$ cat config.mk
export PLATFORM = asap7
export DESIGN_NAME = alu_seq
export DESIGN_NICKNAME = d
export VERILOG_FILES = /design/src/rtl/alu_pkg.sv /design/src/rtl/div_iter.sv /design/src/rtl/alu_seq.sv
export SDC_FILE = /design/constraint.sdc
export NUM_CORES = 1
export LEC_CHECK = 0
export BUFFER_PORTS_ARGS = -buffer_cell BUFx2_ASAP7_75t_R
export CAP_MARGIN = 20
export CORE_UTILIZATION = 60
export CORNER = BC
export CTS_CLUSTER_DIAMETER = 40
export DETAILED_ROUTE_END_ITERATION = 8
export MAX_ROUTING_LAYER = M5
export PLACE_DENSITY = 0.86
export SYNTH_ARGS = -nofsm -noshare
export SYNTH_HDL_FRONTEND = slang
export SYNTH_SLANG_ARGS = --single-unit
$ cat constraint.sdc
# times in ps, capacitances in fF
create_clock -name clk -period 810 [get_ports clk]
set_input_delay 0 -clock clk [delete_from_list [all_inputs] [get_ports clk]]
set_output_delay 0 -clock clk [all_outputs]
set_load 1 [all_outputs]
$ cat src/rtl/alu_pkg.sv
// Shared types and constants for the ALU issue sequencer and its divider.
package alu_pkg;

  typedef enum logic [1:0] {IDLE, ISSUE, DIV, DONE} state_t;

  localparam logic [1:0] OPC_DIV        = 2'd2;
  localparam logic [3:0] OP3_UDIV       = 4'he;
  localparam logic [3:0] OP3_SDIV       = 4'hf;
  localparam int         DIV_CYCLES_DEF = 32;

  function automatic logic is_div_op(input logic [1:0] opcode, input logic [3:0] op3_low);
    return (opcode == OPC_DIV) && ((op3_low == OP3_UDIV) || (op3_low == OP3_SDIV));
  endfunction

endpackage

$ cat src/rtl/div_iter.sv
// Iterative restoring divider, one quotient bit per cycle on magnitudes,
// with the signs re-applied to quotient and remainder on the way out.
module div_iter
  import alu_pkg::*;
#(
  parameter int CYCLES = DIV_CYCLES_DEF
) (
  input  logic        clk,
  input  logic        reset_n,
  input  logic        start,
  input  logic        clear,
  input  logic [31:0] dividend,
  input  logic [31:0] divisor,
  input  logic        is_signed,
  output logic        done,
  output logic [31:0] quotient,
  output logic [31:0] remainder
);

  localparam int CW = $clog2(CYCLES + 1);

  logic [CW-1:0] count;
  logic [31:0]   rem_q;
  logic [31:0]   quo_q;
  logic [31:0]   dsr_q;
  logic          quo_neg_q;
  logic          rem_neg_q;
  logic [31:0]   abs_dvd;
  logic [31:0]   abs_dsr;
  logic [32:0]   shifted;
  logic [32:0]   diff;

  always_comb begin
    abs_dvd = (is_signed && dividend[31]) ? (~dividend + 32'd1) : dividend;
    abs_dsr = (is_signed && divisor[31])  ? (~divisor + 32'd1)  : divisor;
    shifted = {rem_q, quo_q[31]};
    diff    = shifted - {1'b0, dsr_q};
  end

  always_ff @(posedge clk or negedge reset_n) begin
    if (!reset_n) begin
      count     <= '0;
      rem_q     <= '0;
      quo_q     <= '0;
      dsr_q     <= '0;
      quo_neg_q <= 1'b0;
      rem_neg_q <= 1'b0;
    end else if (clear) begin
      count <= '0;
    end else if (start) begin
      count     <= CW'(CYCLES);
      rem_q     <= '0;
      quo_q     <= abs_dvd;
      dsr_q     <= abs_dsr;
      quo_neg_q <= is_signed && (dividend[31] ^ divisor[31]);
      rem_neg_q <= is_signed && dividend[31];
    end else if (count != '0) begin
      count <= count - CW'(1);
      if (!diff[32]) begin
        rem_q <= diff[31:0];
        quo_q <= {quo_q[30:0], 1'b1};
      end else begin
        rem_q <= shifted[31:0];
        quo_q <= {quo_q[30:0], 1'b0};
      end
    end
  end

  // done flags the cycle whose closing edge performs the final iteration
  assign done      = (count == CW'(1));
  assign quotient  = quo_neg_q ? (~quo_q + 32'd1) : quo_q;
  assign remainder = rem_neg_q ? (~rem_q + 32'd1) : rem_q;

endmodule

$ cat src/rtl/alu_seq.sv
// Issue sequencer: forwards ALU ops with a one-cycle enable and runs divides
// on the iterative divider, merging both result paths toward the memory stage.
module alu_seq
  import alu_pkg::*;
#(
  parameter int DIV_CYCLES = DIV_CYCLES_DEF,
  parameter int XLEN       = 64
) (
  input  logic            clk,
  input  logic            reset_n,
  input  logic            iss_valid,
  output logic            iss_ready,
  input  logic [1:0]      iss_opcode,
  input  logic [2:0]      iss_op2,
  input  logic [5:0]      iss_op3,
  input  logic [31:0]     iss_oprd2,
  input  logic [31:0]     iss_oprd3,
  input  logic            flush,
  input  logic            mem_blocked,
  output logic            alu_enable,
  output logic [1:0]      alu_opcode,
  output logic [2:0]      alu_op2,
  output logic [5:0]      alu_op3,
  output logic [31:0]     alu_oprd2,
  output logic [31:0]     alu_oprd3,
  input  logic [63:0]     alu_result,
  input  logic            alu_exe_mem,
  output logic            exe_valid,
  output logic [XLEN-1:0] exe_result,
  output logic            exe_div_zero,
  output logic            busy
);

  state_t      state;
  logic        accept;
  logic        is_div;
  logic        div_start;
  logic        div_done;
  logic        div_zero_q;
  logic        div_signed_q;
  logic        alu_pend;
  logic        done_out;
  logic [31:0] div_quo;
  logic [31:0] unused_rem;

  // reset_n gates ready so it stays low while reset is held, despite IDLE
  assign iss_ready = reset_n && (state == IDLE) && !mem_blocked && !flush;
  assign accept    = iss_valid && iss_ready;
  assign is_div    = is_div_op(iss_opcode, iss_op3[3:0]);
  assign div_start = accept && is_div && (iss_oprd3 != '0);

  div_iter #(.CYCLES(DIV_CYCLES)) u_div (
    .clk       (clk),
    .reset_n   (reset_n),
    .start     (div_start),
    .clear     (flush),
    .dividend  (iss_oprd2),
    .divisor   (iss_oprd3),
    .is_signed (iss_op3[3:0] == OP3_SDIV),
    .done      (div_done),
    .quotient  (div_quo),
    .remainder (unused_rem)
  );

  always_ff @(posedge clk or negedge reset_n) begin
    if (!reset_n) begin
      state        <= IDLE;
      alu_enable   <= 1'b0;
      alu_opcode   <= '0;
      alu_op2      <= '0;
      alu_op3      <= '0;
      alu_oprd2    <= '0;
      alu_oprd3    <= '0;
      div_zero_q   <= 1'b0;
      div_signed_q <= 1'b0;
      alu_pend     <= 1'b0;
    end else begin
      alu_enable <= 1'b0;
      alu_pend   <= (state == ISSUE) && !flush;
      case (state)
        IDLE: begin
          if (accept) begin
            if (is_div) begin
              div_signed_q <= (iss_op3[3:0] == OP3_SDIV);
              div_zero_q   <= (iss_oprd3 == '0);
              state        <= (iss_oprd3 == '0) ? DONE : DIV;
            end else begin
              alu_opcode <= iss_opcode;
              alu_op2    <= iss_op2;
              alu_op3    <= iss_op3;
              alu_oprd2  <= iss_oprd2;
              alu_oprd3  <= iss_oprd3;
              alu_enable <= 1'b1;
              state      <= ISSUE;
            end
          end
        end
        ISSUE: state <= IDLE;
        DIV: begin
          if (flush)         state <= IDLE;
          else if (div_done) state <= DONE;
        end
        DONE: begin
          if (flush || !mem_blocked) state <= IDLE;
        end
        default: state <= IDLE;
      endcase
    end
  end

  // A flushed DONE cycle must not present its result as valid
  assign done_out     = (state == DONE) && !flush;
  assign exe_valid    = done_out || (alu_pend && alu_exe_mem);
  assign exe_div_zero = done_out && div_zero_q;
  assign busy         = (state != IDLE);

  always_comb begin
    exe_result = '0;
    if (state == DONE) begin
      if (div_zero_q) exe_result = '1;
      else            exe_result = {{(XLEN-32){div_signed_q & div_quo[31]}}, div_quo};
    end else if (alu_pend) begin
      exe_result = alu_result[XLEN-1:0];
    end
  end

endmodule

==> results.toml, run 1 <==
[worst_hold_path]
min_path_type = "input port to asynchronous set/reset pin"

[routing]
wl_um = 6510
vias = 19700
drt_iter0_drc = 571
wire_per_inst_um = 2.64
drcViolationCount = 0
via_per_inst = 7.99
first_pass_iters = 4
ant_nets = 0

[synthesis]
synth-seq-cells = 184
ys.flop_type = "DFFASRHQNx1"
synth_warnings = 1
synthXorXnorAreaFrac = 0.115
postSynthCellCount = 1506
synthesis.area_sq_um = 200
seq_area_frac_synth = 0.349
synth_compound_area_frac = 0.269
synth_comb_area_leader = "compound AO/OA/AOI/OAI gates"
async_flop_share = 1.00
postSynthAreaPerCell_sq_um = 0.133
synth_fa_ha_area_frac = 0.0109
yosys.area_share.simple = 0.188
synthDistinctLibCells = 42

[final_layout]
nets = 2462
fill_cells = 1176
diodes = 0
final_core_util = 0.797
syn2layout_area_growth_pct = 31.1
drive_gt1_frac = 0.502

[grt]
m4_usage = 0.0674
grt_pass1_vias = 17700
grt_use_m2 = 0.405
use_m3 = 0.386
grt-ovfl-total = 0
track_usage = 0.245
grt_pass1_wl_um = 9740
gr-max-usage-layer = "M2"
grt_max_degree = 78

[floorplan]
die_area_sq_um = 410
num_rows = 67
die_y_um = 20.3
die_width_um = 20.3
core_sq_um = 329
pin_count = 289
initial_core_util = 0.608

[sta]
report.final.slew_viol_count = 0
finalHoldViolCount = 8
setup-tns-final_ps = 0
slew_headroom = 0.129
fin_crit_sh = 0.600
fmax_ghz = 2.06
skew_ps = 7.13
setup_viol = 0
hold_ws_ps = -2.72
tightest_slew_ps = 279
min_period_ps = 486
rsz0062_at_grt = "no"

[setup_path]
critPathCaptureType = "register"
cp.arrival_ps = 546
regToRegStartpoint = "state[1]"
reg2reg_slack_ps = 324
ff2ff_path_depth = 9
r2r-end = "u_div.rem_q[29]"
required_ps = 870
path_max_fanout = 77
worstSetupPathType = "register to register"
worstSetupStartpointType = "register"

[clock_network]
cts.clk_slew.worst_paths_ps = 17
clock_sinks = 184
clockBufferDepth = 2
root_buffer = "BUFx4"
cts_htree_levels = 4
cts_setup_buffers = 0
cts_buffers = 17
clk_latency_ps = 69
cts_tree = "done"

[power]
powerDensity_nw_per_um2 = 6180
cellLeakagePower_nw = 158
ir_drop_uv = 2630

[place]
post-dp-hpwl_um = 3620
io_buffers = 288
gp_congestion = 0.659

[outcome]
outcome = "finished with violations"
failed_checks = "hold timing"

[run]
cap_violations = 0
-- metal layers --
| metal | vias up | routed length, um |
|---|---|---|
| M2 | 10100 | 1790 |
| M6 | 0 | 0 |
| M1 | 6655 | - |
| M7 | - | 0 |
| M3 | 2565 | 3130 |
| M4 | 406 | 1240 |
| M5 | 0 | 346 |
-- critical path, stage by stage (launching register included) --
cell	delay, ps
DFFASRHQNx1	64
AND5x1	39
AND2x2	72
NAND2x1	20
INVx1	25
OAI21x1	45
BUFx3	53
AND2x2	67
AO32x1	39
OR3x1	21
-- cell usage after synthesis (2+ instances only) --
| library cell | instances | area (sq um) |
|---|---|---|
| AOI22x1 | 2 | 0.292 |
| AO211x2 | 3 | 0.700 |
| OR2x2 | 25 | 2.19 |
| OR3x1 | 60 | 5.25 |
| NOR2x1 | 15 | 1.31 |
| AO32x1 | 38 | 4.43 |
| AND4x1 | 11 | 1.12 |
| OA211x2 | 28 | 3.27 |
| BUFx2 | 91 | 6.63 |
| NAND3x1 | 3 | 0.481 |
| OAI21x1 | 47 | 5.48 |
| DFFASRHQNx1 | 184 | 69.8 |
| OR5x1 | 3 | 0.350 |
| XOR2x2 | 39 | 6.25 |
| MAJx2 | 15 | 1.97 |
| OA31x2 | 13 | 2.84 |
| AO22x1 | 12 | 1.57 |
| OA21x2 | 104 | 10.6 |
| AND3x1 | 110 | 9.62 |
| AO31x2 | 2 | 0.467 |
| AOI21x1 | 17 | 1.98 |
| XNOR2x2 | 104 | 16.7 |
| AO221x1 | 7 | 1.02 |
| BUFx6f | 2 | 0.292 |
| NOR3x1 | 2 | 0.321 |
| AND5x1 | 3 | 0.350 |
| OR3x2 | 2 | 0.204 |
| INVx1 | 150 | 6.56 |
| AO21x1 | 207 | 18.1 |
| BUFx3 | 2 | 0.175 |
| OAI22x1 | 4 | 0.583 |
| NAND2x1 | 84 | 7.35 |
| OR4x1 | 15 | 1.53 |
| OA22x2 | 13 | 1.90 |
| AND2x2 | 82 | 7.17 |
-- power by group --
part / internal [mW] / switching, mW
registers: 0.423 / 0.112
logic: 0.410 / 0.386
clock network: 0.132 / 0.157
-- logic make-up (layout without fill, tap and decap cells) --
group	count (synthesis)	after routing
AO/OA/AOI/OAI	500	500
XOR/XNOR	143	143
adder cells (fa/ha/maj)	16	16
buffers and inverters	245	885
flip-flops	184	184
other	1	184
AND/OR/NAND/NOR	417	417
-- how the worst max path moves through the flow --
| stage | from | end | slack (ps) | depth (start not counted) |
|---|---|---|---|---|
| 2_1_floorplan | u_div.quo_q[0] | exe_result[33] | 463 | 11 |
| 3_3_place_gp | reset_n | u_div.rem_q[29] | 322 | 10 |
| 3_5_place_dp | reset_n | u_div.rem_q[29] | 318 | 10 |
| 4_1_cts | state[1] | u_div.rem_q[29] | 330 | 9 |
| 5_1_grt | state[1] | u_div.rem_q[29] | 309 | 9 |
| 6_report | state[1] | u_div.rem_q[29] | 324 | 9 |
-- sequential cells by signal, summed over array words and instances (netlist names), 2 cells and up --
name / flops
alu_oprd2: 32
alu_oprd3: 32
alu_op3: 6
state: 2
u_div.count: 6
u_div.quo_q: 32
u_div.rem_q: 32
u_div.dsr_q: 32
alu_opcode: 2
alu_op2: 3
-- stage by stage --
stage	total power [mW]	hold WS (ps)	worst slack, ps	std cells	instance area (sq um)
global route	1.65	1.31	309	2463	262
finish	1.62	-2.72	324	2463	262
CTS	1.58	0.0543	330	2462	262
floorplan	1.12	-16.9	463	1689	208
detailed placement	1.24	19.0	318	2020	226
global placement	1.22	19.1	322	2020	226
-- cells in the final DEF (no fill, tap or decap), types with 3 or more instances in the layout --
cell	n
MAJx2	15
OR3x1	60
AO211x2	3
BUFx3	4
OR4x1	15
AO22x1	12
OA31x2	13
DFFASRHQNx1	184
INVx5	6
TIEHIx1	184
OAI21x1	47
INVx1	149
AO221x1	7
NOR2x1	15
NAND3x1	3
XOR2x2	39
OR5x1	3
AO21x1	207
OA22x2	13
AO32x1	38
OA211x2	28
AND5x1	3
OR2x2	25
AOI21x1	17
OA21x2	104
BUFx10	16
AND2x2	82
CKINVDCx6p67	3
XNOR2x2	104
BUFx2	698
AND4x1	11
OAI22x1	4
AND3x1	110
NAND2x1	83
-- repair_timing --
item	in CTS	in global routing
gates resized for setup	0	0
endpoints found under the hold margin	212	1
hold buffers	410	1
-- cell type report --
| type | count | area (sq um) | area share |
|---|---|---|---|
| multi-input combinational | 1076 | 117 | 0.445 |
| sequential | 184 | 69.8 | 0.266 |
| timing repair buffer | 703 | 51.3 | 0.196 |
| tie | 184 | 8.05 | 0.0307 |
| inverter | 150 | 6.58 | 0.0251 |
| tap | 134 | 3.91 | 0.0149 |
| clock buffer | 17 | 3.37 | 0.0128 |
| clock inverter | 15 | 2.62 | 0.0100 |
Power figures use the tool's default switching activity.
==> run 2: changes to the inputs <==
CORE_UTILIZATION = 58   (was 60)
PLACE_DENSITY = 0.84   (was 0.86)
clock period = 490 ps   (was 810 ps; I/O delays follow)
==> results.toml, run 2 (same netlist as run 1, synthesis figures left out) <==
[clock_network]
cts_buffers = 17
clock_sinks = 184
cts_htree_levels = 4
root_buffer = "BUFx4"
clk_latency_ps = 69
cts.clk_slew.worst_paths_ps = 15
cts_tree = "done"
clockBufferDepth = 2

[sta]
worst_slack_ps = 21.7
hold_ws_ps = 1.08
fmax_ghz = 2.14
fin_crit_sh = 0.956
setup-tns-final_ps = 0
setup_viol = 0
slew_headroom = 0.433
report.final.slew_viol_count = 0
rsz0062_at_grt = "no"
skew_ps = 8.63
finalHoldViolCount = 0
tightest_slew_ps = 181
min_period_ps = 468

[final_layout]
drive_gt1_frac = 0.503
fin_cells = 2469
nets = 2466
syn2layout_area_growth_pct = 31.5
diodes = 0
fill_cells = 1187
final_core_util = 0.774
final_common_cell = "BUFx2"
final_cell_mix = "BUFx2, AO21x1, DFFASRHQNx1, TIEHIx1, INVx1"

[routing]
wl_m3_um = 3140
vias = 19600
wire_per_inst_um = 2.65
ant_nets = 0
drcViolationCount = 0
via_per_inst = 7.93
wl_m4_um = 1340
drt-m2-wl_um = 1750
wl_um = 6550
drt_iter0_drc = 719
first_pass_iters = 6

[grt]
grt-ovfl-total = 0
grt_pass1_wl_um = 9770
grt_pass1_vias = 17400
track_usage = 0.234
grt_max_degree = 91

[worst_hold_path]
hold_path_end = "u_div.quo_q[10]"
hp-start = "iss_oprd2[10]"
min_path_type = "input port to register"
hold_depth = 6

[floorplan]
initial_core_util = 0.588
die_y_um = 20.6
num_rows = 68
core_sq_um = 340
die_width_um = 20.6
pin_count = 289
die_area_sq_um = 423

[power]
p_switching_mw = 1.07
internal-power_mw = 1.62
seqPwrFrac = 0.326
ir_drop_uv = 4400
cellLeakagePower_nw = 159
switching_share = 0.398
comb_power_share = 0.489
powerDensity_nw_per_um2 = 10300
clkPwrFrac = 0.185

[setup_path]
required_ps = 490
path_max_fanout = 32
cp.arrival_ps = 468
worstSetupPathType = "register to output pin"
regToRegStartpoint = "state[1]"
reg2reg_slack_ps = 117
critPathCaptureType = "output pin"
r2r-end = "u_div.quo_q[0]"
worstSetupStartpointType = "register"
ff2ff_path_depth = 9

[run]
cap_violations = 0

[place]
gp_congestion = 0.674
post-dp-hpwl_um = 3580
preCtsSetupSlack_ps = 83.6
io_buffers = 288
place_inst = 2030

[outcome]
outcome = "complete, no violations"
[run 2: cell count changes in the layout (fill, tap and decap cells not counted)]
cell,before,now
INVx5,6,4
BUFx2,698,695
BUFx3,4,10
CKINVDCx5p33,1,2
CKINVDCx8,1,0
BUFx8,0,2
BUFx12,0,1
INVx3,2,0
BUFx6f,0,2
[run 2: cell type report]
type,instances,area (sq um),share of cell area
multi-input cells,1076,117,0.443
inverters,150,6.58,0.0250
well taps,136,3.97,0.0151
clock inverters,11,2.27,0.00864
flip-flops and latches,184,69.8,0.265
repair buffers,707,51.9,0.197
tie cells,184,8.05,0.0306
clock buffers,21,4.02,0.0153
[run 2: timing repair]
action,in CTS,in global routing
hold endpoints to repair,183,6
setup buffers,0,0
resized for setup,0,0
hold buffers,406,1
[run 2: how the worst max path moves through the flow]
stage	startpoint	to	slack (ps)	cells after the start
after floorplan	u_div.quo_q[0]	exe_result[33]	143	11
final	u_div.quo_q[0]	exe_result[58]	22	11
after global placement	iss_oprd3[0]	u_div.rem_q[26]	87	11
after global routing	u_div.quo_q[0]	exe_result[61]	14	11
after detailed placement	iss_oprd3[0]	u_div.rem_q[26]	84	11
after CTS	u_div.quo_q[0]	exe_result[58]	31	11
[run 2: layer usage]
layer,global-route usage,vias to the layer above,part of all wire
M1,-,6663,-
M2,0.386,9846,0.27
M3,0.369,2697,0.48
M4,0.0743,361,0.21
M5,0.0513,0,0.048
M6,-,0,0
M7,-,-,0
[run 2: power by group through the flow]
stage | clock network, mW | registers, mW | logic, mW
2_1_floorplan | 0 | 0.848 | 0.996
3_3_place_gp | 0 | 0.878 | 1.14
3_5_place_dp | 0 | 0.882 | 1.16
4_1_cts | 0.489 | 0.872 | 1.27
5_1_grt | 0.507 | 0.890 | 1.36
6_report | 0.499 | 0.881 | 1.32
[run 2: through the flow]
step	total power, mW	instance area [sq um]
6_report	2.70	263
5_1_grt	2.75	263
4_1_cts	2.63	263
3_5_place_dp	2.04	227
3_3_place_gp	2.02	227
2_1_floorplan	1.84	208
[run 2: critical path, stage by stage (launching register included)]
cell         delay [ps]
DFFASRHQNx1          58
AND4x1               38
AND4x1               36
AND4x1               33
AND4x1               40
AND5x1               46
AO21x1               18
XNOR2x2              25
OA21x2               18
OA21x2               34
AO21x1               27
BUFx2                15
